===== src/rtl/fupconvert.sv =====
// ============================================================================
// fupconvert : I/Q pair framing, LO mixing and saturating 16-bit DAC output
// Revision   : 1.0
// ============================================================================
`default_nettype none

module fupconvert #(
  parameter int out_dw = 16
) (
  input  logic                     clk,
  input  logic                     rst,
  input  logic signed [15:0]       iq_data,
  input  logic                     iq_gate,
  input  logic                     iq_trig,
  input  logic signed [17:0]       cosd,
  input  logic signed [17:0]       sind,
  input  logic                     err_clear,
  output logic signed [out_dw-1:0] d_out,
  output logic                     d_valid,
  output logic                     time_err,
  output logic [7:0]               err_cnt
);

  localparam logic signed [34:0] c_pos_lim = 35'sd32767;
  localparam logic signed [34:0] c_neg_lim = -35'sd32768;

  // Framing state and pair staging
  logic               prev_trig_q;
  logic               icap_q;
  logic               armed_q;
  logic signed [15:0] i_stage_q;
  logic signed [15:0] pair_iv_q, pair_iv_d;
  logic signed [15:0] pair_qv_q, pair_qv_d;
  logic               pair_ok_q, pair_ok_d;

  // Mixing pipeline
  logic signed [17:0] cos_q, sin_q;
  logic signed [33:0] prod_ic_q, prod_qs_q;
  logic               ok1_q;
  logic signed [34:0] diff_q;
  logic               ok2_q;
  logic signed [15:0] d_out_q, d_out_d;
  logic               d_valid_q;

  logic               time_err_q;
  logic [7:0]         err_cnt_q, err_cnt_d;

  logic               w_fault;
  logic signed [34:0] w_shift;
  logic signed [33:0] w_prod_ic, w_prod_qs;

  assign w_fault   = armed_q && ((iq_trig == prev_trig_q) || !iq_gate);
  assign w_prod_ic = 34'(pair_iv_q) * 34'(cos_q);
  assign w_prod_qs = 34'(pair_qv_q) * 34'(sin_q);
  assign w_shift   = diff_q >>> 17;

  always_comb begin
    pair_iv_d = pair_iv_q;
    pair_qv_d = pair_qv_q;
    pair_ok_d = pair_ok_q;
    // A Q slot is a low trig directly after a high one; an ungated slot zeroes the pair
    if (!iq_trig && prev_trig_q) begin
      if (icap_q && iq_gate) begin
        pair_iv_d = i_stage_q;
        pair_qv_d = iq_data;
        pair_ok_d = 1'b1;
      end else begin
        pair_iv_d = '0;
        pair_qv_d = '0;
        pair_ok_d = 1'b0;
      end
    end

    if (w_shift > c_pos_lim) begin
      d_out_d = 16'sh7FFF;
    end else if (w_shift < c_neg_lim) begin
      d_out_d = -16'sh8000;
    end else begin
      d_out_d = w_shift[15:0];
    end

    err_cnt_d = err_cnt_q;
    if (err_clear) begin
      err_cnt_d = '0;
    end else if (w_fault && (err_cnt_q != 8'hFF)) begin
      err_cnt_d = err_cnt_q + 8'd1;
    end
  end

  always_ff @(posedge clk) begin
    if (rst) begin
      prev_trig_q <= 1'b0;
      icap_q      <= 1'b0;
      armed_q     <= 1'b0;
      i_stage_q   <= '0;
      pair_iv_q   <= '0;
      pair_qv_q   <= '0;
      pair_ok_q   <= 1'b0;
      cos_q       <= '0;
      sin_q       <= '0;
      prod_ic_q   <= '0;
      prod_qs_q   <= '0;
      ok1_q       <= 1'b0;
      diff_q      <= '0;
      ok2_q       <= 1'b0;
      d_out_q     <= '0;
      d_valid_q   <= 1'b0;
      time_err_q  <= 1'b0;
      err_cnt_q   <= '0;
    end else begin
      prev_trig_q <= iq_trig;
      icap_q      <= iq_trig && iq_gate;
      if (iq_trig && iq_gate) begin
        armed_q   <= 1'b1;
        i_stage_q <= iq_data;
      end
      pair_iv_q   <= pair_iv_d;
      pair_qv_q   <= pair_qv_d;
      pair_ok_q   <= pair_ok_d;
      cos_q       <= cosd;
      sin_q       <= sind;
      prod_ic_q   <= w_prod_ic;
      prod_qs_q   <= w_prod_qs;
      ok1_q       <= pair_ok_q;
      diff_q      <= 35'(prod_ic_q) - 35'(prod_qs_q);
      ok2_q       <= ok1_q;
      d_out_q     <= d_out_d;
      d_valid_q   <= ok2_q;
      time_err_q  <= w_fault;
      err_cnt_q   <= err_cnt_d;
    end
  end

  assign d_out    = d_out_q;
  assign d_valid  = d_valid_q;
  assign time_err = time_err_q;
  assign err_cnt  = err_cnt_q;

endmodule

`default_nettype wire


===== config.mk =====
export PLATFORM = asap7
export DESIGN_NAME = fupconvert
export DESIGN_NICKNAME = d
export VERILOG_FILES = /design/src/rtl/fupconvert.sv
export SDC_FILE = /design/constraint.sdc
export NUM_CORES = 2
export LEC_CHECK = 0
export ABC_CLOCK_PERIOD_IN_PS = 760
export BUFFER_PORTS_ARGS = -buffer_cell BUFx2_ASAP7_75t_R
export CORE_MARGIN = 2
export CORE_UTILIZATION = 45
export CORNER = BC
export CTS_CLUSTER_SIZE = 24
export DETAILED_ROUTE_END_ITERATION = 7
export GPL_ROUTABILITY_DRIVEN = 0
export GPL_TIMING_DRIVEN = 0
export PLACE_DENSITY_LB_ADDON = 0.05
export SLEW_MARGIN = 20
export SYNTH_ARGS = -nofsm -noshare
export SYNTH_HDL_FRONTEND = slang
export SYNTH_SLANG_ARGS = --single-unit

===== constraint.sdc =====
# times in ps, capacitances in fF
create_clock -name clk -period 760 [get_ports clk]
set_clock_uncertainty 10 [all_clocks]
set_input_delay 152 -clock clk [delete_from_list [all_inputs] [get_ports clk]]
set_output_delay 152 -clock clk [all_outputs]
set_load 2 [all_outputs]

# Word-level counts from Yosys, hierarchy flattened
# Index checks and enable logic that the tools add are counted.
# W data, S select, Z words.
[totals]
reg_bits = 219
input_bits = 57
output_inout_bits = 26
word_cells = 42
[classes]
addsub = 2
multipliers = 2
magnitude_cmp = 2
n_eq_ne = 2
muxes = 5
reduce_logical = 10
[op_table]
columns = ["operator", "count"]
rows = [
  ["$mul A16 B18 Y34", 2],
  ["$mux W16", 3],
  ["$sub A34 B34 Y35", 1],
  ["$gt A18 B16 Y1 const B", 1],
  ["$lt A18 B16 Y1 const B", 1],
  ["$mux W15", 1],
  ["$add A8 B1 Y8 const B", 1],
  ["$ne A8 B8 Y1 const B", 1],
  ["$logic_and A1 B1 Y1", 5],
  ["$reduce_or A2 Y1", 2],
  ["$logic_not A1 Y1", 2],
  ["$eq A1 B1 Y1", 1],
  ["$logic_or A1 B1 Y1", 1],
  ["$mux W1", 1],
]

# Longest topological paths before layout
[depth]
ltp_word = 4
mapped_depth = 28
depth_no_buf = 26

# Least setup slack after synthesis
# OpenSTA, ideal clock, no wires.
[synth_timing]
kind = "flip-flop to flip-flop"
from = "register sin_q[2]"
to = "register prod_qs_q[30]"
setup_time_ps = 15.0
arrival_ps = 664.6
t_required_ps = 735.0
path_slack_ps = 70.3
stages_incl_launch_ff = 29
n_path_buf = 2
period_less_slack_ps = 689.7
path_cell_list = "DFFHQNx1 > BUFx2 > BUFx2 > NOR2x1 > FAx1 > INVx1 > XNOR2x2 > AND3x1 > NOR2x1 > FAx1 > INVx1 > FAx1 > INVx1 > FAx1 > INVx1 > FAx1 > INVx1 > FAx1 > MAJx2 > OA21x2 > OA31x2 > OA21x2 > OR3x1 > AND4x1 > OA21x2 > OA21x2 > OA21x2 > XNOR2x2 > AND2x2"
[synth_between]
elab_chain_len = 1
[synth_lines]
columns = ["item", "line_no", "source"]
rows = [
  ["from (decl)", "37", "logic signed [17:0] cos_q, sin_q;"],
  ["from (signal assigned)", "121", "sin_q <= sind;"],
  ["$mul A16 B18 Y34", "54", "assign w_prod_qs = 34'(pair_qv_q) * 34'(sin_q);"],
  ["to (signal assigned)", "123", "prod_qs_q <= w_prod_qs;"],
  ["to (decl)", "38", "logic signed [33:0] prod_ic_q, prod_qs_q;"],
]
# Every way passes these cells.
# A chain may end at the register's enable or synchronous reset.

# Worst setup path in the final report
[layout_timing]
from = "register pair_qv_q[1]"
to = "register prod_qs_q[30]"
[layout_between]
elab_chain_len = 1
[layout_lines]
columns = ["item", "line_no", "source"]
rows = [
  ["from (decl)", "33", "logic signed [15:0] pair_qv_q, pair_qv_d;"],
  ["from (signal assigned)", "118", "pair_qv_q <= pair_qv_d;"],
  ["$mul A16 B18 Y34", "54", ""],
]
# Every way passes these cells.

==> results by group <==
STA
  • Setup_tns: 0 ps
  • Final Setup Violations: 0
  • Worst slew pin tran: 116 ps
  • Achievable frequency: 1370 MHz
  • Slew margin rel.: 0.637
  • Final Hold Viols: 0
  • Final Critical Period: 731 ps
  • RSZ-0062 raised after global routing: no
  • Slew Viols, Final: 0
  • Final period utilization: 0.962
  • Fin worst setup slack: 29.0 ps

Power
  • Static Leak: 327 nW
  • Internal power: 0.674 mW
  • Power share of the sequential group: 0.463
  • Switch share: 0.282
  • Logic pwr share: 0.173
  • P_sw: 0.265 mW
  • Overall power: 0.939 mW
  • Worst vdd ir: 2180 uV
  • Clk pwr share: 0.364
  • P per Cell Area: 2160 nW/um^2

Drt
  • DRC marker count from the first detailed-route iteration: 473
  • Post-route antenna net violation count: 0
  • Vias post-DR: 27618
  • Average wire per standard cell: 2.35 um
  • Remaining DRCs: 0
  • Drt total wl: 9.51 mm
  • Via-per-instance ratio: 6.82
  • 1st-pass router iterations: 4

Placed design
  • DP Worst Slack: -13.6 ps
  • DP HPWL: 8.37 mm
  • Number of port buffers: 81
  • Placed Instance Area: 429 um^2

Synthesis
  • Syn avg cell area: 0.113 um^2
  • Synth top area cells: FAx1, DFFHQNx1, NOR2x1
  • Cell with the most instances after synthesis: INVx1
  • Cell variety after synth: 44
  • Post-synth ARST share: 0
  • Syn Nets: 4232
  • #FFs+latches synth: 202
  • Sequential area share after synthesis: 0.142
  • Yosys warnings: 1
  • Post-Synthesis Cell Area: 414 um^2
  • Synth top area share: 0.256
  • Main synth FF type: DFFHQNx1
  • Gate Count Post-Synth: 3655
  • Cell taking the most area after synthesis: FAx1
  • Top cells by instance count after synthesis: INVx1, NOR2x1, FAx1

Critical path
  • Critical path required time: 804 ps
  • CP peak stage delay: 61 ps
  • Worst-path fanout max: 10
  • Setup crit end kind: flop
  • Most frequent CP cell: FAx1
  • Startpoint Class: flop
  • Arrival @ worst endpoint: 775 ps
  • Slowest cell on the critical path: FAx1
  • Setup Crit Path Kind: flop to flop

Hold path
  • Hold crit path type: flop to flop

Global route
  • Total GRT Usage: 0.0987
  • Vias in the first global route: 27275
  • GRT overflow: 0
  • Largest net degree at the start of global routing: 23
  • Global-route wire length before repair: 15.0 mm

Cells and area
  • Reg area: 58.9 um^2
  • Fill count: 5136
  • Core Util, Final: 0.480
  • Finished layout cell area: 435 um^2
  • NumNets Final: 4344
  • Layout area overhead: 5.06%
  • Multi-input logic area: 300 um^2
  • Diodes inserted: 0
  • Layout cell share with drive strength beyond 1: 0.302

Outcome
  • Status: complete, no violations

Clock tree
  • Num CTS Buffers: 14
  • Post-cts hold buffer count: 0
  • Clk buf depth: 3
  • Sink Count: 202
  • Clk pin slew, worst setup/hold paths: 14 ps
  • H-tree Lvls: 1
  • Clock Tree Root: BUFx8
  • Clock Latency Late Sink: 69 ps
  • CTS tree: done

Floorplan
  • # rows: 111
  • Die Span X: 34.3 um
  • DIE AREA: 1180 um^2
  • Initial Util: 0.457
  • Core area: 908 um^2
  • I/O Pins: 83
  • Die height: 34.3 um

Job
  • Max-cap viol count: 0
power groups by stage:
stage	combinational (mW)	clock (mW)	sequential [mW]
finish	0.162	0.341	0.435
global route	0.170	0.360	0.435
CTS	0.163	0.348	0.436
detailed placement	0.163	0	0.448
global placement	0.162	0	0.448
floorplan	0.126	0	0.447
registers in the layout, indices dropped and copies added, names as in the netlist, 8 cells and up:
name and cells:
pair_iv_q 16, i_stage_q 16, err_cnt 8, pair_qv_q 16, d_out 16, cos_q 18
prod_qs_q 34, diff_q 18, prod_ic_q 34, sin_q 18
layout make-up:
| class | count | share of cell area |
|---|---|---|
| Multi-Input combinational cell | 2312 | 0.689 |
| Tap cell | 278 | 0.0186 |
| Timing Repair Buffer | 98 | 0.0170 |
| Sequential cell | 202 | 0.135 |
| Clock inverter | 5 | 0.00187 |
| Inverter | 955 | 0.0960 |
| Buffer | 184 | 0.0316 |
| Clock buffer | 18 | 0.0109 |
through the flow:
stage          hold slack (ps)  cells
6_report                  21.1   4052
3_5_place_dp              23.2   4014
4_1_cts                   21.2   4044
2_1_floorplan             22.3   3655
5_1_grt                   22.2   4052
3_3_place_gp              23.0   4014
cells in the final DEF, fill, tap and decap left out, drive strengths merged:
master,synthesis,final
CKINVDC,0,1
XOR2,124,124
AO22,9,9
DFFHQN,202,202
OA22,7,7
NAND3,2,2
AOI211,4,4
AO211,1,1
OA21,69,69
MAJ,88,88
NAND2,75,75
OAI21,25,25
NOR3,2,2
BUF,186,300
AND2,187,187
NOR2,559,559
INV,955,959
AO21,49,49
OA211,49,49
XNOR2,188,188
OA31,4,4
OR3,72,72
AND4,8,8
AO221,10,10
OA222,6,6
AO31,1,1
OAI22,20,20
OR4,14,14
OR5,4,4
AND3,44,44
AND5,4,4
AOI21,30,30
FA,520,520
OR2,114,114
AO32,20,20
AOI22,3,3
path summary, 6_finish.rpt:
path / from / to / slack, ps / depth (start not counted)
max: pair_qv_q[1]$_SDFFE_PP0P_ / prod_qs_q[30]$_SDFF_PP0_ / 29 / 25
min: diff_q[24]$_SDFF_PP0_ / d_out[7]$_SDFF_PP0_ / 21 / 1
max reg2reg: pair_qv_q[1]$_SDFFE_PP0P_ / prod_qs_q[30]$_SDFF_PP0_ / 29 / 25
min reg2reg: diff_q[24]$_SDFF_PP0_ / d_out[7]$_SDFF_PP0_ / 21 / 1
critical path: cells and delay by family (launching register included):
family,cells,cell delay [ps]
AO/OA/AOI/OAI,6,121
XOR/XNOR,2,45
adder cells (fa/ha/maj),6,273
buffers and inverters,7,142
flip-flops,1,36
AND/OR/NAND/NOR,4,74
per-layer routing:
layer  global-route usage  wire length (um)  vias to the layer above
M7                      0                 0                        -
M6                      0                 0                        0
M5                0.00934               134                        0
M4                 0.0352              1120                      104
M3                  0.198              4620                     1457
M2                  0.238              3630                    16295
M1                      -                 -                     9762
what timing repair did:
action                                 CTS  global route
endpoints found under the hold margin    0             0
setup endpoints to repair                3             6
setup buffers                            7            10
resized for setup                        0             4
pin swaps                                3            10
logic make-up (layout without fill, tap and decap cells):
logic type / count (synthesis) / in the layout / share of synthesized area
flip-flops: 202 / 202 / 0.142
buffers and inverters: 1141 / 1260 / 0.134
XOR/XNOR: 312 / 312 / 0.121
adder cells (fa/ha/maj): 608 / 608 / 0.284
AND/OR/NAND/NOR: 1085 / 1085 / 0.232
AO/OA/AOI/OAI: 307 / 307 / 0.0867
Note: power is estimated with default switching activity, not from simulation.
